This design was run with a modified .lib file in place of the original IHP SG13G2 PDK's. Gate delays, capacitances and power were changed (see the excerpt below), so these are not the results of the original IHP SG13G2. The PDK's .lef, .gds and wire RC files are unchanged.

**src/rtl/clock_monitor.sv**
```systemverilog
// Purpose: measures period and high time of an asynchronous divided clock (sense_clk) in clock_in cycles, with lock and stall detection.
// Latency: edges are seen 3 cycles after sense_clk moves; period/high_time/period_valid appear the cycle after a rise detection.
// Backpressure: none; period_valid is a single-cycle strobe that must be consumed when it fires.
// Optional build macro CLKMON_TOLERANCE_EN: periods within +/-1 count as matching (default build: exact match only).
module clock_monitor #(
   parameter int CNT_W      = 16,
   parameter int LOCK_COUNT = 4
) (
   input  logic             clock_in,
   input  logic             reset,
   input  logic             sense_clk,
   input  logic             clear,
   output logic [CNT_W-1:0] period,
   output logic [CNT_W-1:0] high_time,
   output logic             period_valid,
   output logic             locked,
   output logic             timeout
);

   localparam int                 MATCH_W = ($clog2(LOCK_COUNT + 1) < 1) ? 1 : $clog2(LOCK_COUNT + 1);
   localparam logic [MATCH_W-1:0] LOCK_M  = MATCH_W'(LOCK_COUNT);
   localparam logic [CNT_W-1:0]   CNT_MAX = '1;

   typedef enum logic [1:0] {IDLE, MEASURE, STALLED} state_t;

   state_t             state_q, state_d;
   logic [2:0]         sync_q, sync_d;
   logic [CNT_W-1:0]   cnt_q, cnt_d;
   logic [CNT_W-1:0]   period_q, period_d;
   logic [CNT_W-1:0]   high_q, high_d;
   logic               valid_q, valid_d;
   logic               locked_q, locked_d;
   logic               timeout_q, timeout_d;
   logic [MATCH_W-1:0] match_q, match_d;
   logic               first_q, first_d;

   logic               rise_det;
   logic               fall_det;
   logic [CNT_W-1:0]   cnt_inc;
   logic [MATCH_W-1:0] match_inc;
   logic               is_match;

   // sync_q[1:0] is the two-flop synchronizer; sync_q[2] is the delayed copy for edge detection
   assign rise_det  =  sync_q[1] & ~sync_q[2];
   assign fall_det  = ~sync_q[1] &  sync_q[2];
   assign cnt_inc   = (cnt_q == CNT_MAX) ? cnt_q : cnt_q + CNT_W'(1);
   assign match_inc = (match_q == LOCK_M) ? match_q : match_q + MATCH_W'(1);

`ifdef CLKMON_TOLERANCE_EN
   logic [CNT_W-1:0] period_diff;

   // new period counts as matching when it is within one cycle of the previous one
   always_comb begin
      period_diff = (cnt_inc >= period_q) ? (cnt_inc - period_q) : (period_q - cnt_inc);
      is_match    = (period_diff <= CNT_W'(1));
   end
`else
   assign is_match = (cnt_inc == period_q);
`endif

   // next-state, measurement capture and lock tracking; clear outranks any edge seen this cycle
   always_comb begin
      state_d   = state_q;
      sync_d    = {sync_q[1:0], sense_clk};
      cnt_d     = cnt_q;
      period_d  = period_q;
      high_d    = high_q;
      valid_d   = 1'b0;
      locked_d  = locked_q;
      timeout_d = timeout_q;
      match_d   = match_q;
      first_d   = first_q;

      if (clear) begin
         state_d   = IDLE;
         cnt_d     = '0;
         timeout_d = 1'b0;
         locked_d  = 1'b0;
         match_d   = '0;
         first_d   = 1'b1;
      end else begin
         case (state_q)
            IDLE: begin
               if (rise_det) begin
                  state_d = MEASURE;
                  cnt_d   = '0;
               end
            end
            MEASURE: begin
               cnt_d = cnt_inc;
               if (fall_det) begin
                  high_d = cnt_inc;
               end
               if (rise_det) begin
                  period_d = cnt_inc;
                  cnt_d    = '0;
                  valid_d  = 1'b1;
                  if (first_q) begin
                     // no previous period to compare against yet
                     first_d = 1'b0;
                     match_d = '0;
                  end else if (is_match) begin
                     match_d  = match_inc;
                     locked_d = (match_inc == LOCK_M);
                  end else begin
                     match_d  = '0;
                     locked_d = 1'b0;
                  end
               end else if (cnt_inc == CNT_MAX) begin
                  state_d   = STALLED;
                  timeout_d = 1'b1;
                  locked_d  = 1'b0;
                  match_d   = '0;
                  first_d   = 1'b1;
               end
            end
            STALLED: begin
               if (rise_det) begin
                  state_d = MEASURE;
                  cnt_d   = '0;
               end
            end
            default: begin
               state_d = IDLE;
            end
         endcase
      end
   end

   // state register with synchronous active-high reset
   always_ff @(posedge clock_in) begin
      if (reset) begin
         state_q   <= IDLE;
         sync_q    <= '0;
         cnt_q     <= '0;
         period_q  <= '0;
         high_q    <= '0;
         valid_q   <= 1'b0;
         locked_q  <= 1'b0;
         timeout_q <= 1'b0;
         match_q   <= '0;
         first_q   <= 1'b1;
      end else begin
         state_q   <= state_d;
         sync_q    <= sync_d;
         cnt_q     <= cnt_d;
         period_q  <= period_d;
         high_q    <= high_d;
         valid_q   <= valid_d;
         locked_q  <= locked_d;
         timeout_q <= timeout_d;
         match_q   <= match_d;
         first_q   <= first_d;
      end
   end

   assign period       = period_q;
   assign high_time    = high_q;
   assign period_valid = valid_q;
   assign locked       = locked_q;
   assign timeout      = timeout_q;

endmodule

```
**config.mk**
```make
export PLATFORM = ihp-sg13g2
export DESIGN_NAME = clock_monitor
export DESIGN_NICKNAME = d
export VERILOG_FILES = /design/src/rtl/clock_monitor.sv
export SDC_FILE = /design/constraint.sdc
export NUM_CORES = 1
export LEC_CHECK = 0
export BUFFER_PORTS_ARGS = -buffer_cell sg13g2_buf_1
export CAP_MARGIN = 20
export CORE_ASPECT_RATIO = 1.1
export CORE_UTILIZATION = 58
export CTS_CLUSTER_SIZE = 6
export DETAILED_ROUTE_END_ITERATION = 12
export GPL_ROUTABILITY_DRIVEN = 0
export LIB_FILES = /design/modified/sg13g2_stdcell_typ_1p20V_25C.lib
export PLACE_DENSITY = 0.86
export SETUP_SLACK_MARGIN = 0.4
export SLEW_MARGIN = 40
export SYNTH_ARGS = -nofsm -noshare
export SYNTH_HDL_FRONTEND = slang
export SYNTH_SLANG_ARGS = --single-unit
```
**constraint.sdc**
```tcl
create_clock -name clock_in -period 5 [get_ports clock_in]
set_input_delay 1 -clock clock_in [delete_from_list [all_inputs] [get_ports clock_in]]
set_output_delay 1 -clock clock_in [all_outputs]
set_load 0.05 [all_outputs]
```
**ihp-sg13g2_excerpts/config.mk**
```make
# Some lines of ihp-sg13g2/config.mk
# A value set with ?= is a default, which the design's own settings replace.
export DONT_USE_CELLS += \
sg13g2_lgcp_1 \
sg13g2_sighold \
sg13g2_slgcp_1 \
sg13g2_dfrbp_2
export MIN_ROUTING_LAYER    ?= Metal2
export MAX_ROUTING_LAYER    ?= Metal5
```
**ihp-sg13g2_excerpts/tech.lef**
```lef
# Some lines of ihp-sg13g2/lef/sg13g2_tech.lef
LAYER Metal2
  TYPE ROUTING ;
  DIRECTION VERTICAL ;
  PITCH 0.48 ;
  WIDTH 0.20 ;
END Metal2
LAYER Metal3
  TYPE ROUTING ;
  DIRECTION HORIZONTAL ;
  PITCH 0.42 ;
  WIDTH 0.20 ;
END Metal3
LAYER Metal4
  TYPE ROUTING ;
  DIRECTION VERTICAL ;
  PITCH 0.48 ;
  WIDTH 0.20 ;
END Metal4
LAYER Metal5
  TYPE ROUTING ;
  DIRECTION HORIZONTAL ;
  PITCH 0.42 ;
  WIDTH 0.20 ;
END Metal5
# Some lines of ihp-sg13g2/lef/sg13g2_stdcell.lef
SITE CoreSite
  CLASS CORE ;
  SIZE 0.48 BY 3.78 ;
END CoreSite
```
**ihp-sg13g2_excerpts/setRC.tcl**
```tcl
# Some lines of ihp-sg13g2/setRC.tcl
# Resistance in kohm and capacitance in pF, per um of wire. Final timing uses extracted values instead.
set_layer_rc -layer Metal2 -resistance 2.53519E-03 -capacitance 1.69121E-04
set_layer_rc -layer Metal3 -resistance 1.54329E-03 -capacitance 1.82832E-04
set_layer_rc -layer Metal4 -resistance 6.31424E-04 -capacitance 1.66454E-04
set_layer_rc -layer Metal5 -resistance 6.84051E-04 -capacitance 8.57431E-05
set_wire_rc -signal -resistance 2.07259E-03 -capacitance 1.73072E-04
set_wire_rc -clock -resistance 2.48603E-03 -capacitance 1.44812E-04
```
**ihp-sg13g2_excerpts/modified/cells.lib**
```liberty
/* modified .lib (not the original values) */
/* Excerpt of the modified library that the flow read. Cells: for some kinds of gate, the type with
   the most total area after synthesis of the first run. It also covers part of the worst setup path
   after synthesis of the first run. Some of that path's arcs have their delay table, with only the
   index points near the path's slews and loads. Further tables are examples, with their first few
   index points only. Everything else is left out. */
/* /design/modified/sg13g2_stdcell_typ_1p20V_25C.lib (modified) */
library (sg13g2_stdcell_typ_1p20V_25C) {
  delay_model : table_lookup;
  capacitive_load_unit (1,pf);
  leakage_power_unit : "1pW";
  time_unit : "1ns";
  voltage_unit : "1V";
  nom_voltage : 1.2;
  power_lut_template (POWER_7x7ds1) {
    variable_1 : input_transition_time;
    variable_2 : total_output_net_capacitance;
  }
  lu_table_template (TIMING_DELAY_7x7ds1) {
    variable_1 : input_net_transition;
    variable_2 : total_output_net_capacitance;
  }
  power_lut_template (passive_POWER_7x1ds1) {
    variable_1 : input_transition_time;
  }
  cell (sg13g2_a21oi_1) {
    area : 9.072;
    cell_leakage_power : 65.2519;
    pin (Y) {
      direction : "output";
      function : "!((A1*A2)+B1)";
      timing () {
        related_pin : "A1";
        timing_sense : negative_unate;
        timing_type : combinational;
        cell_rise (TIMING_DELAY_7x7ds1) {
          index_1 ("0.0186, 0.0966");
          index_2 ("0.001, 0.0234");
          values ( \
            "0.0436265, 0.166194", \
            "0.0675625, 0.196381" \
          );
        }
      }
      internal_power () {
        related_pin : "B1";
        rise_power (POWER_7x7ds1) {
          index_1 ("0.0186, 0.0966");
          index_2 ("0.001, 0.0234");
          values ( \
            "0.00313079, 0.00375545", \
            "0.0030478, 0.00340801" \
          );
        }
      }
    }
    pin (A1) {
      direction : "input";
      capacitance : 0.00277281;
    }
    pin (A2) {
      direction : "input";
      capacitance : 0.00280553;
    }
    pin (B1) {
      direction : "input";
      capacitance : 0.00264803;
    }
  }
  cell (sg13g2_and2_1) {
    area : 9.072;
    cell_leakage_power : 81.1899;
    pin (X) {
      direction : "output";
      function : "(A*B)";
    }
    pin (A) {
      direction : "input";
      capacitance : 0.00216118;
    }
    pin (B) {
      direction : "input";
      capacitance : 0.0021557;
    }
  }
  cell (sg13g2_and4_1) {
    area : 14.5152;
    pin (X) {
      direction : "output";
      function : "(A*B*C*D)";
      timing () {
        related_pin : "C";
        timing_sense : positive_unate;
        timing_type : combinational;
        cell_rise (TIMING_DELAY_7x7ds1) {
          index_1 ("0.0186, 0.0966");
          index_2 ("0.001, 0.0234, 0.039");
          values ( \
            "0.154672, 0.249537, 0.300974", \
            "0.186943, 0.282137, 0.333938" \
          );
        }
      }
    }
    pin (A) {
      direction : "input";
      capacitance : 0.0020143;
    }
    pin (B) {
      direction : "input";
      capacitance : 0.00212142;
    }
    pin (C) {
      direction : "input";
      capacitance : 0.00211751;
    }
    pin (D) {
      direction : "input";
      capacitance : 0.00212428;
    }
  }
  cell (sg13g2_buf_1) {
    area : 7.2576;
    cell_leakage_power : 79.4282;
    pin (X) {
      direction : "output";
      function : "A";
      timing () {
        related_pin : "A";
        timing_sense : positive_unate;
        timing_type : combinational;
        cell_fall (TIMING_DELAY_7x7ds1) {
          index_1 ("0.0186, 0.0966, 0.174");
          index_2 ("0.0234, 0.039, 0.0648");
          values ( \
            "0.117601, 0.155624, 0.218183", \
            "0.154928, 0.193023, 0.255632", \
            "0.178176, 0.216389, 0.279165" \
          );
        }
      }
    }
    pin (A) {
      direction : "input";
      capacitance : 0.00235393;
    }
  }
  cell (sg13g2_dfrbpq_1) {
    area : 48.9888;
    cell_leakage_power : 260.363;
    pin (Q) {
      direction : "output";
      function : "IQ";
      timing () {
        related_pin : "CLK";
        timing_sense : non_unate;
        timing_type : rising_edge;
        cell_rise (TIMING_DELAY_7x7ds1) {
          index_1 ("0.0186, 0.0966");
          index_2 ("0.001, 0.0234");
          values ( \
            "0.209458, 0.296885", \
            "0.259803, 0.348001" \
          );
        }
      }
    }
    pin (CLK) {
      direction : "input";
      capacitance : 0.00282507;
      internal_power () {
        rise_power (passive_POWER_7x1ds1) {
          index_1 ("0.0186, 0.0966");
          values ( \
            "0.0119305, 0.0115133" \
          );
        }
      }
    }
    pin (D) {
      direction : "input";
      capacitance : 0.00144801;
    }
    pin (RESET_B) {
      direction : "input";
      capacitance : 0.00518839;
    }
    ff (IQ,IQN) {
      clear : "RESET_B'";
      clocked_on : "CLK";
      next_state : "D";
    }
  }
  cell (sg13g2_inv_1) {
    area : 5.4432;
    cell_leakage_power : 39.692;
    pin (Y) {
      direction : "output";
      function : "!(A)";
      timing () {
        related_pin : "A";
        timing_sense : negative_unate;
        timing_type : combinational;
        cell_rise (TIMING_DELAY_7x7ds1) {
          index_1 ("0.0186, 0.0966");
          index_2 ("0.001, 0.0234");
          values ( \
            "0.0160405, 0.0662196", \
            "0.0310701, 0.0993556" \
          );
        }
      }
    }
    pin (A) {
      direction : "input";
      capacitance : 0.00263805;
    }
  }
  cell (sg13g2_mux2_1) {
    area : 18.144;
    cell_leakage_power : 187.218;
    pin (X) {
      direction : "output";
      function : "(!S*A0)+(S*A1)";
      timing () {
        related_pin : "A0";
        timing_sense : positive_unate;
        timing_type : combinational;
        cell_rise (TIMING_DELAY_7x7ds1) {
          index_1 ("0.0186, 0.0966, 0.174");
          index_2 ("0.001, 0.0234, 0.039");
          values ( \
            "0.093315, 0.176728, 0.229158", \
            "0.135262, 0.219067, 0.271612", \
            "0.163806, 0.248666, 0.30138" \
          );
        }
      }
    }
    pin (A0) {
      direction : "input";
      capacitance : 0.00233566;
    }
    pin (A1) {
      direction : "input";
      capacitance : 0.00242307;
    }
    pin (S) {
      direction : "input";
      capacitance : 0.00424226;
    }
  }
  cell (sg13g2_nand2_1) {
    area : 7.2576;
    cell_leakage_power : 37.373;
    pin (Y) {
      direction : "output";
      function : "!(A*B)";
    }
    pin (A) {
      direction : "input";
      capacitance : 0.00256848;
    }
    pin (B) {
      direction : "input";
      capacitance : 0.00265053;
    }
  }
  cell (sg13g2_nand3_1) {
    area : 9.072;
    pin (Y) {
      direction : "output";
      function : "!(A*B*C)";
      timing () {
        related_pin : "B";
        timing_sense : negative_unate;
        timing_type : combinational;
        cell_fall (TIMING_DELAY_7x7ds1) {
          index_1 ("0.0186, 0.0966");
          index_2 ("0.001, 0.0234");
          values ( \
            "0.0501159, 0.177324", \
            "0.0745428, 0.209681" \
          );
        }
      }
    }
    pin (A) {
      direction : "input";
      capacitance : 0.002563;
    }
    pin (B) {
      direction : "input";
      capacitance : 0.00267845;
    }
    pin (C) {
      direction : "input";
      capacitance : 0.00265146;
    }
  }
  cell (sg13g2_nor2_1) {
    area : 7.2576;
    cell_leakage_power : 62.1926;
    pin (Y) {
      direction : "output";
      function : "!(A+B)";
      internal_power () {
        related_pin : "B";
        rise_power (POWER_7x7ds1) {
          index_1 ("0.0186, 0.0966, 0.174");
          index_2 ("0.001, 0.0234, 0.039");
          values ( \
            "0.00279114, 0.00331319, 0.00331633", \
            "0.0026869, 0.0029967, 0.00304108", \
            "0.00287945, 0.00296906, 0.00299285" \
          );
        }
      }
    }
    pin (A) {
      direction : "input";
      capacitance : 0.00337515;
    }
    pin (B) {
      direction : "input";
      capacitance : 0.00324016;
    }
  }
  cell (sg13g2_nor4_1) {
    area : 10.8864;
    pin (Y) {
      direction : "output";
      function : "!(A+B+C+D)";
      timing () {
        related_pin : "B";
        timing_sense : negative_unate;
        timing_type : combinational;
        cell_rise (TIMING_DELAY_7x7ds1) {
          index_1 ("0.0186, 0.0966");
          index_2 ("0.001, 0.0234, 0.039");
          values ( \
            "0.0887784, 0.302253, 0.448846", \
            "0.108828, 0.323286, 0.470358" \
          );
        }
      }
    }
    pin (A) {
      direction : "input";
      capacitance : 0.00331529;
    }
    pin (B) {
      direction : "input";
      capacitance : 0.00333333;
    }
    pin (C) {
      direction : "input";
      capacitance : 0.00329929;
    }
    pin (D) {
      direction : "input";
      capacitance : 0.00314417;
    }
  }
  cell (sg13g2_o21ai_1) {
    area : 9.072;
    cell_leakage_power : 97.5128;
    pin (Y) {
      direction : "output";
      function : "!((A1+A2)*B1)";
      timing () {
        related_pin : "A2";
        timing_sense : negative_unate;
        timing_type : combinational;
        cell_rise (TIMING_DELAY_7x7ds1) {
          index_1 ("0.0186, 0.0966");
          index_2 ("0.001, 0.0234");
          values ( \
            "0.0853863, 0.315891", \
            "0.12833, 0.367908" \
          );
        }
      }
    }
    pin (A1) {
      direction : "input";
      capacitance : 0.00364127;
    }
    pin (A2) {
      direction : "input";
      capacitance : 0.00360785;
    }
    pin (B1) {
      direction : "input";
      capacitance : 0.0034664;
    }
  }
  cell (sg13g2_or2_1) {
    area : 9.072;
    pin (X) {
      direction : "output";
      function : "(A+B)";
      timing () {
        related_pin : "A";
        timing_sense : positive_unate;
        timing_type : combinational;
        cell_fall (TIMING_DELAY_7x7ds1) {
          index_1 ("0.0186, 0.0966");
          index_2 ("0.001, 0.0234");
          values ( \
            "0.0890192, 0.151081", \
            "0.117204, 0.180056" \
          );
        }
      }
    }
    pin (A) {
      direction : "input";
      capacitance : 0.00278969;
    }
    pin (B) {
      direction : "input";
      capacitance : 0.00259575;
    }
  }
  cell (sg13g2_or4_1) {
    area : 14.5152;
    cell_leakage_power : 96.805;
    pin (X) {
      direction : "output";
      function : "(A+B+C+D)";
    }
    pin (A) {
      direction : "input";
      capacitance : 0.00292427;
    }
    pin (B) {
      direction : "input";
      capacitance : 0.00282178;
    }
    pin (C) {
      direction : "input";
      capacitance : 0.00278476;
    }
    pin (D) {
      direction : "input";
      capacitance : 0.00269199;
    }
  }
  cell (sg13g2_tiehi) {
    area : 7.2576;
    cell_leakage_power : 37.1623;
    pin (L_HI) {
      direction : "output";
      function : "1";
    }
  }
  cell (sg13g2_xor2_1) {
    area : 14.5152;
    cell_leakage_power : 158.943;
    pin (X) {
      direction : "output";
      function : "(A^B)";
      timing () {
        related_pin : "A";
        timing_sense : non_unate;
        timing_type : combinational;
        cell_rise (TIMING_DELAY_7x7ds1) {
          index_1 ("0.0186, 0.0966");
          index_2 ("0.001, 0.0234");
          values ( \
            "0.0657733, 0.213547", \
            "0.0978204, 0.250619" \
          );
        }
      }
    }
    pin (A) {
      direction : "input";
      capacitance : 0.00706668;
    }
    pin (B) {
      direction : "input";
      capacitance : 0.0063168;
    }
  }
}
```
# results with the modified .lib
== Word-level counts from Yosys, hierarchy flattened ==
Cells that the tools add are included.

* Register bits: 60
* Logic and storage cells: 63
* Output and inout port bits: 35

* Reductions and logical operators: 13
* Mux-type cells: 20
* Equality and inequality tests: 11
* Bitwise operators: 7
* Add/sub/neg operators: 2

{| class="wikitable"
|+ Operators with widths
! cell !! number
|-
| 2-to-1 mux 16 bit || 3
|-
| equality test 16 bit, second input constant || 2
|-
| one-hot mux 16 bit (2 select lines) || 1
|-
| adder 16 x 1 -> 16 bit, second input constant || 1
|-
| equality test 16 bit || 1
|-
| 2-to-1 mux 3 bit || 5
|-
| AND reduction 3 bit || 5
|-
| 2-to-1 mux 1 bit || 7
|-
| equality test 3 bit, second input constant || 2
|-
| 2-to-1 mux 2 bit || 3
|-
| != test 2 bit, second input constant || 3
|-
| NOT 1 bit || 5
|-
| one-hot mux 2 bit (2 select lines) || 1
|-
| AND reduction 2 bit || 2
|-
| nonzero test 2 bit || 2
|-
| OR reduction 2 bit || 2
|-
| adder 3 x 1 -> 3 bit, second input constant || 1
|-
| OR reduction 3 bit || 1
|-
| bitwise AND 1 bit || 2
|-
| equality test 2 x 1 -> 1 bit, second input constant || 1
|-
| equality test 2 bit, second input constant || 1
|-
| zero test 2 bit || 1
|-
| != test 2 x 1 -> 1 bit, second input constant || 1
|}

== Depth between registers and ports, before layout ==
Gate-level depths: netlist of the first run.

* Word-level depth: 6
* Mapped depth: 10
* Depth with buffers taken out: 8

== Least setup slack after synthesis of the first run ==
OpenSTA, ideal clock, no wires.

* Path kind: input to register
* Start point: input clear
* End point: register locked_q, in the netlist locked
* Buffers on the path: 1
* Cell stages on the path: 8
* Slack: 3.002 ns
* Library setup time: 0.181 ns
* Arrival time: 1.817 ns
* Cells stage by stage: or2_1 -> buf_1 -> nor2_1 -> nand3_1 -> nor4_1 -> and4_1 -> nand2_1 -> o21ai_1

* Word-level cells in the longest chain between the ends: 1

{| class="wikitable"
|+ RTL lines
! item !! line !! RTL
|-
| from (decl) || 12 || <nowiki>input logic clear,</nowiki>
|-
| OR reduction 2 bit (no source line) || -- ||
|-
| to (signal assigned) || 150 || <nowiki>locked_q <= locked_d;</nowiki>
|-
| to (decl) || 32 || <nowiki>logic locked_q, locked_d;</nowiki>
|}

No other way between the ends.
A chain may end at the register's enable or synchronous reset.

== Worst setup path after layout of the first run ==
* Start point: register cnt_q[1]
* End point: register match_q[2]

* Word-level cells in the longest chain between the ends: 6
* Elaborated cells between the ends (all ways): 10
* Those cells by class: 1 x add/sub; 3 x eq/ne; 4 x mux; 2 x reduce/logical

{| class="wikitable"
|+ RTL lines
! item !! line !! RTL
|-
| from (decl) || 28 || <nowiki>logic [CNT_W-1:0] cnt_q, cnt_d;</nowiki>
|-
| from (signal assigned) || 146 || <nowiki>cnt_q <= cnt_d;</nowiki>
|-
| adder 16 x 1 -> 16 bit / equality test 16 bit (equally long branches) || 46 || <nowiki>assign cnt_inc = (cnt_q == CNT_MAX) ? cnt_q : cnt_q + CNT_W'(1);</nowiki>
|-
| 2-to-1 mux 16 bit * || 46 ||
|-
| equality test 16 bit || 58 || <nowiki>assign is_match = (cnt_inc == period_q);</nowiki>
|-
| 2-to-1 mux 3 bit || 102 || <nowiki>end else if (is_match) begin</nowiki>
|-
| 2-to-1 mux 3 bit || 98 || <nowiki>if (first_q) begin</nowiki>
|-
| 2-to-1 mux 3 bit || 94 || <nowiki>if (rise_det) begin</nowiki>
|-
| to (signal assigned) || 152 || <nowiki>match_q <= match_d;</nowiki>
|-
| to (decl) || 34 || <nowiki>logic [MATCH_W-1:0] match_q, match_d;</nowiki>
|}

Mark *: on every way between the ends. The rest lies on a longest branch, timed or not.

== Cells and area after synthesis of the first run, for the excerpt's cell types ==
{| class="wikitable"
|+ Instances and area
! cell !! number !! area of all instances (µm²)
|-
| dfrbpq_1 || 60 || 2939.3
|-
| nor2_1 || 69 || 500.8
|-
| a21oi_1 || 51 || 462.7
|-
| nand2_1 || 61 || 442.7
|-
| o21ai_1 || 21 || 190.5
|-
| nand3_1 || 17 || 154.2
|-
| buf_1 || 21 || 152.4
|-
| xor2_1 || 9 || 130.6
|-
| mux2_1 || 4 || 72.6
|-
| and2_1 || 7 || 63.5
|-
| inv_1 || 11 || 59.9
|-
| nor4_1 || 4 || 43.5
|-
| or4_1 || 3 || 43.5
|-
| and4_1 || 2 || 29.0
|-
| or2_1 || 2 || 18.1
|-
| tiehi || 1 || 7.3
|-
| other types (16) || 86 || 986.5
|-
| all cells || 429 || 6297.3
|}

== Cell delays on the worst setup path before layout of the first run ==
OpenSTA, ideal clock, no wires.

* Path kind: input to register
* Arrival at the input port: 1.0000 ns

{| class="wikitable"
|+ Arcs
! cell !! timing arc !! edge in and out !! input transition (ns) !! load (pF) !! cell delay (ns)
|-
| or2_1 || A to X || fall to fall || 0.0000 || 0.0023 || 0.0860
|-
| buf_1 || A to X || fall to fall || 0.0247 || 0.0280 || 0.1318
|-
| nor2_1 || A to Y || fall to rise || 0.1020 || 0.0028 || 0.0620
|-
| nand3_1 || B to Y || rise to fall || 0.0500 || 0.0033 || 0.0736
|-
| nor4_1 || B to Y || fall to rise || 0.0524 || 0.0022 || 0.1085
|-
| and4_1 || C to X || rise to rise || 0.0821 || 0.0055 || 0.2000
|-
| nand2_1 || B to Y || rise to fall || 0.0559 || 0.0034 || 0.0540
|-
| o21ai_1 || A2 to Y || fall to rise || 0.0384 || 0.0014 || 0.1009
|}

* Arrival time: 1.8168 ns
* Required time: 4.8190 ns
* Slack: 3.0022 ns

# results with the modified .lib
==> results of run 1 <==
registers in the layout (all words and copies together) (netlist names):
signal / flops
high_time: 16
period_valid: 1
match_q: 3
first_q: 1
timeout: 1
sync_q: 3
cnt_q: 16
locked: 1
state_q: 2
period: 16
power by group:
| part | internal (W) | switching (W) | total [W] |
|---|---|---|---|
| clock | 0.000450 | 0.000142 | 0.000592 |
| combinational | 0.00000565 | 0.0000150 | 0.0000207 |
| sequential | 0.000700 | 0.000000525 | 0.000701 |
through the flow:
step                utilization  hold WS [ps]  instances  worst slack [ps]  area (sq um)
global placement          0.667           307        529              2660          6980
global route              0.708           347        550              2570          7410
detailed placement        0.667           313        529              2610          6980
CTS                       0.708           329        550              2830          7410
floorplan                     -           300        488              3000          6730
finish                    0.708           327        550              2790          7410
worst reg2reg max path: cells and delay by family, from the launching register on:
kind / cells / stage delay [ps]
compound gates: 1 / 330
xor+xnor: 1 / 140
buf+inv: 1 / 170
flops: 1 / 240
mux: 1 / 260
simple gates: 5 / 910
cell usage in the layout (no fill, tap or decap):
master / Yosys / routed
nand3b_1: 5 / 5
a21oi_1: 51 / 51
mux2_1: 4 / 4
a21o_1: 2 / 2
buf_1: 21 / 67
dfrbpq_1: 60 / 60
o21ai_1: 21 / 21
a221oi_1: 1 / 1
nor2_1: 69 / 69
buf_4: 1 / 1
a22oi_1: 13 / 13
and4_1: 2 / 2
nand3_1: 17 / 17
nand2_1: 61 / 61
xnor2_1: 6 / 6
and2_1: 7 / 7
nor4_1: 4 / 4
buf_8: 2 / 16
inv_1: 11 / 11
or4_1: 3 / 3
nand4_1: 17 / 17
tiehi: 1 / 60
nor3_1: 10 / 10
xor2_1: 9 / 9
or2_1: 2 / 2
mux2_2: 2 / 2
and3_1: 5 / 5
buf_2: 2 / 4
nor2b_1: 10 / 10
nor3_2: 1 / 1
nand2b_1: 8 / 8
and4_2: 1 / 1
cell families after synthesis:
kind of cell           count (synthesis)
AO/OA/AOI/OAI                         88
AND/OR/NAND/NOR                      222
other                                  1
buffers and inverters                 37
flip-flops                            60
XOR/XNOR                              15
multiplexers                           6
layout make-up:
type / count / share of cell area
tie: 60 / 0.0588
inverter: 11 / 0.00808
sequential: 60 / 0.397
clock buffer: 21 / 0.0578
multi-input combinational: 331 / 0.413
timing repair buffer: 67 / 0.0656
metal layers:
metal   up-vias  wire length [microns]  track usage
Metal5        -                     26            0
Metal4        3                    704      0.00560
Metal1     1695                      -            -
Metal2     1479                   6510        0.235
Metal3      125                   5070        0.138
worst max-delay path by stage:
stage / from / to
finish: cnt_q[1]$_SDFFE_PP0P_ / match_q[2]$_SDFFE_PP0P_
global route: cnt_q[1]$_SDFFE_PP0P_ / match_q[2]$_SDFFE_PP0P_
CTS: cnt_q[1]$_SDFFE_PP0P_ / match_q[2]$_SDFFE_PP0P_
detailed placement: reset / period[8]$_SDFFE_PP0P_
global placement: reset / period[4]$_SDFFE_PP0P_
floorplan: clear / locked$_SDFFE_PP0P_
==> flow_summary_export.csv, run 1 <==
group,metric,value,unit
routing,drc_errors,0,
clock_tree,numCtsBuffers,17,
power_and_ir_drop,powerDensity,177,nW/um^2
cells_and_area,n_antenna_cell,0,
sta,hold_violations,0,
routing,firstDrtPassIters,4,
sta,fin_crit_sh,0.441,
setup_path,reg2reg_to,"match_q[2]$_SDFFE_PP0P_",
sta,fanout_violations,1,
sta,drv_slew,0,
cells_and_area,multi_input_area,3060,sq um
logic_synthesis,ys_seq_area_frac,0.467,
routing,vias_per_cell,6.00,
global_routing,grt_pass1_vias,3276,
setup_path,worst_ep_required_time,5210,ps
die,coreArea,10500,sq um
logic_synthesis,synthTopCellsByArea,"dfrbpq_1 (47%), nor2_1 (8.0%), a21oi_1 (7.3%)",
sta,period_needed,2210,ps
clock_tree,clock_latency,370,ps
cells_and_area,fillers,512,
power_and_ir_drop,max-vdd-ir-drop,0.00176,V
setup_path,rrSetupSlack,2790,ps
placement,dp_hpwl,9580,microns
setup_path,crit_path_top_delay_cell,"o21ai_1",
sta,rsz0062_at_grt,"no",
power_and_ir_drop,fin_total_pwr,0.00131,W
logic_synthesis,yosysWarnings,1,
logic_synthesis,synth_top_cell_area_share,0.467,
clock_tree,cts-root-buf,"buf_4",
status,failed_checks,"max-fanout violations",
clock_tree,htree_levels,4,
placement,port_buffers,38,
routing,routed_wl,12300,microns
global_routing,grt_usage,0.0920,
hold_path,holdPathStages,1,
die,rows,28,
logic_synthesis,synth_cell_types,32,
clock_tree,post_cts_resized,0,
setup_path,endpoint_kind,"flip-flop",
setup_path,path_cells,"buf_1 > nand4_1 > nor3_2 > mux2_1 > nand3_1 > o21ai_1 > nand3_1 > xor2_1 > nor2_1",
logic_synthesis,yosys-top-cells-count,"nor2_1 (69), nand2_1 (61), dfrbpq_1 (60)",
sta,fin_tns_setup,0,ps
flow_run,max-cap-violations,0,
global_routing,grt_overflow_total,0,
clock_tree,clk_path_buf_depth,2,
cells_and_area,seq_area,2940,sq um
cells_and_area,drive_above_1_share,0.0455,
logic_synthesis,synthCells,429,
clock_tree,cts_sinks,60,
clock_tree,post-cts-setup-buffers,0,
routing,drt-wirelength-per-cell,22.4,microns
sta,skew,3.88,ps
die,initial_core_util,0.602,
global_routing,grt_antenna_before_repair,0,
cells_and_area,areaGrowthSynthToFinish,17.6,%
setup_path,worst_ep_arrival_time,2420,ps
die,die_area,19400,sq um
setup_path,start_kind,"flip-flop",
clock_tree,clk_pin_slew_worst_paths,40,ps
hold_path,min-delay-start,"sync_q[0]$_SDFF_PP0_",
power_and_ir_drop,p_leak,140,nW
logic_synthesis,ys.flop_type,"dfrbpq_1",
logic_synthesis,synth-simple-area-share,0.301,
cells_and_area,final_nets,552,
setup_path,critical_path.top_delay_family,"simple AND/OR/NAND/NOR gates",
routing,drt-initial-drc-count,367,
clock_tree,cts_tree,"built",
setup_path,cpMostUsedCell,"nand3_1",
logic_synthesis,synth_area,6300,sq um
global_routing,grt_pass1_wl,20300,microns
sta,finalSetupViolations,0,
logic_synthesis,synth_compound_area_frac,0.132,
setup_path,critPathKind,"reg -> reg",
hold_path,min_to,"sync_q[1]$_SDFF_PP0_",
status,status,"finished with violations",
global_routing,grt_max_degree,17,
setup_path,worstPathBufferInverterCount,1,
setup_path,crit_cells,9,
die,die_x,134,microns
logic_synthesis,synth.most_common_cell,"nor2_1",
die,die_y,144,microns
logic_synthesis,synthMuxAreaShare,0.0179,
logic_synthesis,synth.largest_area_cell,"dfrbpq_1",
die,nWellTaps,0,
sta,maxSlewHeadroom,0.830,
setup_path,cp_max_fo,8,
setup_path,max_stage_delay,330,ps
logic_synthesis,synth_seq_cells,60,
clock_tree,cts_hold_buffers,0,
sta,worst_slew_pin_slew,426,ps
hold_path,hold_path_class,"reg -> reg",
routing,vias,3302,
logic_synthesis,synth.avg_cell_area,14.7,sq um
setup_path,r2r_cells,9,
setup_path,rr_startpoint,"cnt_q[1]$_SDFFE_PP0P_",
logic_synthesis,synth_comb_area_leader,"simple AND/OR/NAND/NOR gates",
sta,fmax,0.453,GHz
routing,antenna_left,0,
die,ios,39,
logic_synthesis,synth_xor_area_frac,0.0346,
Power figures use the tool's default switching activity.
==> run 2: changes to the inputs <==
--- a/config.mk
+++ b/config.mk
@@ -5,6 +5,7 @@
 export SDC_FILE = /design/constraint.sdc
 export NUM_CORES = 1
 export LEC_CHECK = 0
+export ABC_AREA = 1
 export BUFFER_PORTS_ARGS = -buffer_cell sg13g2_buf_1
 export CAP_MARGIN = 20
 export CORE_ASPECT_RATIO = 1.1
==> constraint.sdc (replaced) <==
create_clock -name clock_in -period 2.25 [get_ports clock_in]
set_input_delay 0.45 -clock clock_in [delete_from_list [all_inputs] [get_ports clock_in]]
set_output_delay 0.45 -clock clock_in [all_outputs]
set_load 0.05 [all_outputs]
# results with the modified .lib
==> run 2 against run 1 <==
- the run still ends with max-fanout violations unresolved
- final cell count up 6.5%
- synthesized cell count is 5.8% lower
- register-to-register slack got worse by 2700 ps
- core utilization grew 6.9 points
- combinational power is 140% higher
- via count rose by 1.4%
- maximum frequency rose by 2.4%
- sequential power increased by 120%
- hold slack worse by 100 ps
- area after synthesis fell by 7.9%
- power rose by 130%
- non-clock buffer count rose by 40
==> flow_summary_export.csv, run 2 <==
group,metric,value,unit
status,status,"finished with violations",
status,failed_checks,"max-fanout violations",
clock_tree,clk_path_buf_depth,2,
logic_synthesis,synth.avg_cell_area,14.4,sq um
sta,finalSetupViolations,0,
routing,drt-initial-drc-count,348,
setup_path,start_kind,"flip-flop",
setup_path,worst_ep_required_time,2470,ps
die,coreArea,9700,sq um
logic_synthesis,synth_cell_types,23,
cells_and_area,final_common_cell,"buf_1",
cells_and_area,mostFrequentLayoutCells,"buf_1 (108), tiehi (60), dfrbpq_1 (57), nor2_1 (54), nand2_1 (50)",
sta,worst_slew_pin_slew,251,ps
sta,maxSlewHeadroom,0.900,
logic_synthesis,synth.most_common_cell,"nor2_1",
logic_synthesis,synth.largest_area_cell,"dfrbpq_1",
clock_tree,clock_latency,380,ps
clock_tree,numCtsBuffers,17,
logic_synthesis,yosys-top-cells-count,"nor2_1 (62), dfrbpq_1 (60), nand2_1 (58)",
setup_path,worst_ep_arrival_time,2370,ps
sta,fin_crit_sh,0.957,
logic_synthesis,yosysWarnings,1,
routing,antenna_left,0,
cells_and_area,drive_above_1_share,0.131,
setup_path,rr_startpoint,"cnt_q[0]$_SDFFE_PP0P_",
cells_and_area,fillers,372,
cells_and_area,final_nets,577,
cells_and_area,instances_no_fill,586,
placement,port_buffers,38,
sta,fanout_violations,1,
placement,dp_hpwl,8490,microns
clock_tree,cts_sinks,60,
die,die_y,140,microns
setup_path,r2r_cells,24,
sta,skew,8.47,ps
logic_synthesis,synthTopCellsByArea,"dfrbpq_1 (51%), nor2_1 (7.8%), nand2_1 (7.3%)",
cells_and_area,n_antenna_cell,0,
hold_path,min-delay-start,"sense_clk",
cells_and_area,areaGrowthSynthToFinish,29.8,%
setup_path,reg2reg_to,"locked$_SDFFE_PP0P_",
sta,fmax,0.464,GHz
flow_run,max-cap-violations,0,
hold_path,min_to,"sync_q[0]$_SDFF_PP0_",
clock_tree,htree_levels,4,
sta,period_needed,2150,ps
global_routing,grt_pass1_wl,20500,microns
routing,firstDrtPassIters,4,
sta,drv_slew,0,
logic_synthesis,ys.flop_type,"dfrbpq_1",
placement,dpl.cell_count,510,
global_routing,grt_overflow_total,0,
power_and_ir_drop,p_leak,118,nW
logic_synthesis,synth_seq_cells,60,
power_and_ir_drop,powerDensity,403,nW/um^2
clock_tree,cts-root-buf,"buf_4",
power_and_ir_drop,max-vdd-ir-drop,0.00546,V
logic_synthesis,synth_top_cell_area_share,0.507,
routing,routed_wl,13000,microns
setup_path,cp_max_fo,3,
clock_tree,cts_tree,"built",
die,rows,27,
die,nWellTaps,0,
die,ios,39,
logic_synthesis,synthCells,404,
logic_synthesis,ys_seq_area_frac,0.507,
die,initial_core_util,0.598,
die,die_area,18200,sq um
setup_path,endpoint_kind,"flip-flop",
setup_path,critPathKind,"reg -> reg",
cells_and_area,final_util,0.776,
global_routing,grt_pass1_vias,3274,
sta,rsz0062_at_grt,"yes",
clock_tree,clk_pin_slew_worst_paths,40,ps
hold_path,holdPathStages,2,
global_routing,grt_antenna_before_repair,0,
hold_path,hold_path_class,"in -> reg",
routing,vias_per_cell,5.72,
routing,drt-wirelength-per-cell,22.2,microns
setup_path,rrSetupSlack,100,ps
routing,vias,3349,
global_routing,grt_usage,0.0999,
die,die_x,130,microns
global_routing,grt_max_degree,17,
routing,drc_errors,0,
logic_synthesis,synth_area,5800,sq um
sta,hold_violations,0,
[run 2: metrics by stage]
step | TNS [ps] | worst slack [ps] | total power (W) | hold WS, ps | instance area, sq um
final | 0 | 96.6 | 0.00303 | 226 | 7530
after detailed placement | 0 | 99.6 | 0.00162 | 314 | 6590
after global placement | 0 | 208 | 0.00162 | 302 | 6590
after global routing | -41.0 | -20.1 | 0.00311 | 189 | 7530
after floorplan | 0 | 281 | 0.00161 | 296 | 6250
after CTS | 0 | 317 | 0.00304 | 218 | 7450
[run 2: where the power goes]
group / switching (W) / internal, W
registers: 0.00000132 / 0.00156
clock network: 0.000329 / 0.00110
logic: 0.0000376 / 0.0000125
[run 2: kinds of logic (layout without fill, tap and decap cells)]
| group | count (synthesis) | count (layout) | synth area share |
|---|---|---|---|
| xor+xnor | 9 | 9 | 0.0225 |
| compound gates | 95 | 95 | 0.154 |
| simple gates | 175 | 175 | 0.246 |
| buf+inv | 64 | 187 | 0.0691 |
| other cells | 1 | 60 | 0.00125 |
| flops | 60 | 60 | 0.507 |
[run 2: repair_timing]
action / CTS / global route
hold buffers: 0 / 0
setup buffers: 40 / 4
resized for setup: 20 / 11
endpoints found under the setup margin: 8 / 9
pin swaps: 11 / 7
[run 2: how the worst max path moves through the flow]
stage | start | endpoint | slack [ps] | cells after the start
after detailed placement | cnt_q[0]$_SDFFE_PP0P_ | match_q[2]$_SDFFE_PP0P_ | 100 | 19
after CTS | cnt_q[0]$_SDFFE_PP0P_ | match_q[2]$_SDFFE_PP0P_ | 320 | 19
after floorplan | cnt_q[0]$_SDFFE_PP0P_ | locked$_SDFFE_PP0P_ | 280 | 17
after global placement | cnt_q[0]$_SDFFE_PP0P_ | match_q[2]$_SDFFE_PP0P_ | 210 | 19
final | cnt_q[0]$_SDFFE_PP0P_ | locked$_SDFFE_PP0P_ | 100 | 24
after global routing | cnt_q[1]$_SDFFE_PP0P_ | locked$_SDFFE_PP0P_ | -20 | 18
[run 2: cell type report]
cell class	count	area, sq um	area share
flip-flops and latches	60	2940	0.391
multi-input cells	279	2560	0.339
repair buffers	107	820	0.109
clock buffers	32	508	0.0675
tie cells	60	435	0.0578
inverters	48	267	0.0354
[run 2: critical path: stages (launching register included)]
cell,delay [ps]
dfrbpq_2,260
nand2_2,60
buf_1,80
buf_1,70
buf_1,60
buf_1,70
buf_1,80
buf_1,70
buf_1,70
buf_1,80
buf_1,70
buf_1,100
nor2_1,70
nor2_1,40
nor2_1,80
inv_1,50
nand2_2,50
nand2_1,60
nor2_2,60
nand2_2,50
nor2_2,80
nand3_1,130
buf_2,140
a21oi_2,80
nor2_1,40
[run 2: layer usage]
layer   global-route usage  wire length, microns
Metal4              0.0120                  1330
Metal5                   0                     0
Metal3               0.138                  5120
Metal2               0.270                  6570
==> run 3: changes to the inputs <==
--- a/config.mk
+++ b/config.mk
@@ -9,13 +9,12 @@
 export BUFFER_PORTS_ARGS = -buffer_cell sg13g2_buf_1
 export CAP_MARGIN = 20
 export CORE_ASPECT_RATIO = 1.1
-export CORE_UTILIZATION = 58
+export CORE_UTILIZATION = 40
 export CTS_CLUSTER_SIZE = 6
 export DETAILED_ROUTE_END_ITERATION = 12
 export GPL_ROUTABILITY_DRIVEN = 0
 export LIB_FILES = /design/modified/sg13g2_stdcell_typ_1p20V_25C.lib
-export PLACE_DENSITY = 0.86
-export SETUP_SLACK_MARGIN = 0.4
+export PLACE_DENSITY = 0.64
 export SLEW_MARGIN = 40
 export SYNTH_ARGS = -nofsm -noshare
 export SYNTH_HDL_FRONTEND = slang
# results with the modified .lib
==> run 3 against run 2 <==
- the flow still finishes with violations (max-fanout violations)
- core utilization fell by 27 points
- global-route usage is 3.7 points lower
- sequential power hardly changed
- setup slack worse by 7.1 ps
- critical path type unchanged
- critical endpoint is now match_q[1]$_SDFFE_PP0P_
==> flow_summary_export.csv, run 3 (same netlist as run 2, synthesis figures left out) <==
group,metric,value,unit
clock_tree,cts_tree,"built",
die,initial_core_util,0.407,
clock_tree,cts_sinks,60,
sta,hold_violations,0,
setup_path,critPathKind,"reg -> reg",
global_routing,grt_antenna_before_repair,0,
routing,vias,2981,
cells_and_area,instances_no_fill,554,
global_routing,grt_max_degree,17,
sta,period_needed,2160,ps
power_and_ir_drop,p_leak,292,nW
sta,fin_tns_setup,0,ps
sta,skew,10.0,ps
cells_and_area,seq_area,2940,sq um
cells_and_area,drive_above_1_share,0.114,
routing,drc_errors,0,
routing,vias_per_cell,5.38,
clock_tree,clk_pin_slew_worst_paths,40,ps
setup_path,crit_path_top_delay_cell,"dfrbpq_2",
global_routing,grt_pass1_vias,2855,
sta,worst_slew_pin_slew,256,ps
sta,drv_slew,0,
setup_path,cp_max_fo,8,
routing,drt-initial-drc-count,163,
sta,fmax,0.463,GHz
hold_path,hold_path_class,"in -> reg",
die,die_y,161,microns
sta,finalSetupViolations,0,
sta,fin_crit_sh,0.960,
setup_path,worst_ep_arrival_time,2370,ps
global_routing,grt_usage,0.0630,
cells_and_area,final_util,0.509,
setup_path,worstPathBufferInverterCount,1,
setup_path,worst_ep_required_time,2460,ps
cells_and_area,n_antenna_cell,0,
setup_path,start_kind,"flip-flop",
routing,routed_wl,10900,microns
setup_path,endpoint_kind,"flip-flop",
sta,rsz0062_at_grt,"yes",
setup_path,max_stage_delay,260,ps
die,die_x,150,microns
flow_run,max-cap-violations,0,
routing,antenna_left,0,
die,rows,33,
placement,port_buffers,38,
setup_path,path_cells,"nand2_2 > nor3_2 > nand4_1 > nor3_2 > nand3_1 > nor3_2 > nand3_1 > nor2_2 > buf_2 > nor2_2 > nand2_1 > nand2_1 > nor2_2 > nand2_2 > nor2_2 > nand3_1 > nand2_1 > nand2_2 > nor2_1",
power_and_ir_drop,powerDensity,402,nW/um^2
cells_and_area,mostFrequentLayoutCells,"buf_1 (78), tiehi (60), dfrbpq_1 (58), nor2_1 (55), nand2_1 (52)",
sta,hold_slack,237,ps
routing,firstDrtPassIters,4,
power_and_ir_drop,max-vdd-ir-drop,0.00551,V
global_routing,grt_overflow_total,0,
sta,maxSlewHeadroom,0.898,
cells_and_area,multi_input_area,2520,sq um
status,failed_checks,"max-fanout violations",
cells_and_area,final_nets,556,
die,coreArea,14300,sq um
die,die_area,24200,sq um
die,nWellTaps,0,
setup_path,cpMostUsedCell,"nor2_2",
clock_tree,numCtsBuffers,17,
setup_path,critical_path.top_delay_family,"simple AND/OR/NAND/NOR gates",
clock_tree,clock_latency,370,ps
clock_tree,clk_path_buf_depth,2,
placement,dpl.cell_count,517,
sta,fanout_violations,1,
power_and_ir_drop,fin_total_pwr,0.00292,W
cells_and_area,areaGrowthSynthToFinish,25.1,%
cells_and_area,fillers,873,
clock_tree,htree_levels,4,
die,ios,39,
clock_tree,cts_hold_buffers,0,
global_routing,grt_pass1_wl,17200,microns
clock_tree,cts-root-buf,"buf_4",
placement,dp_hpwl,8710,microns
routing,drt-wirelength-per-cell,19.7,microns
cells_and_area,final_common_cell,"buf_1",
status,status,"finished with violations",
run 3: changes by cell type in the layout (fill, tap and decap cells not counted), sizes merged:
cell and change:
buf -32
run 3: power breakdown:
part | internal, W | switching, W | total, W
Combinational | 0.0000123 | 0.0000348 | 0.0000472
Clock | 0.000999 | 0.000311 | 0.00131
Sequential | 0.00156 | 0.00000119 | 0.00156
Total | 0.00257 | 0.000347 | 0.00292
run 3: worst paths after layout:
path | to | slack (ps) | cells after the start | from
setup reg to reg | match_q[1]$_SDFFE_PP0P_ | 90 | 19 | cnt_q[1]$_SDFFE_PP0P_
hold / removal | sync_q[0]$_SDFF_PP0_ | 240 | 2 | sense_clk
hold reg to reg | sync_q[1]$_SDFF_PP0_ | 310 | 1 | sync_q[0]$_SDFF_PP0_
setup / recovery | match_q[1]$_SDFFE_PP0P_ | 90 | 19 | cnt_q[1]$_SDFFE_PP0P_
run 3: worst reg2reg max path, stage by stage (launching register included):
cell and delay [ps]:
dfrbpq_2 260, nand2_2 70, nor3_2 140, nand4_1 180, nor3_2 130, nand3_1 140, nor3_2 120, nand3_1 140
nor2_2 160, buf_2 130, nor2_2 40, nand2_1 40, nand2_1 70, nor2_2 50, nand2_2 60, nor2_2 60
nand3_1 60, nand2_1 50, nand2_2 60, nor2_1 50
run 3: repair_timing:
action,in CTS,in global routing
gates resized for setup,0,28
setup buffers,0,16
endpoints found under the setup margin,0,7
run 3: through the flow:
step                worst slack (ps)  instance area [sq um]
floorplan                        272                   6230
global placement                 127                   6600
detailed placement              67.9                   6600
CTS                             39.5                   7030
global route                    -100                   7260
finish                          89.5                   7260
run 3: final cells by class:
type | count | area share
multi-input cells | 279 | 0.347
tie cells | 60 | 0.0600
clock buffers | 21 | 0.0590
flip-flops and latches | 60 | 0.405
repair buffers | 86 | 0.0927
inverters | 48 | 0.0360
run 3: routing by layer:
layer / global-route usage / routed length [microns]
Metal2: 0.158 / 5720
Metal3: 0.0974 / 4650
Metal4: 0.00243 / 543
Metal5: 0 / 0
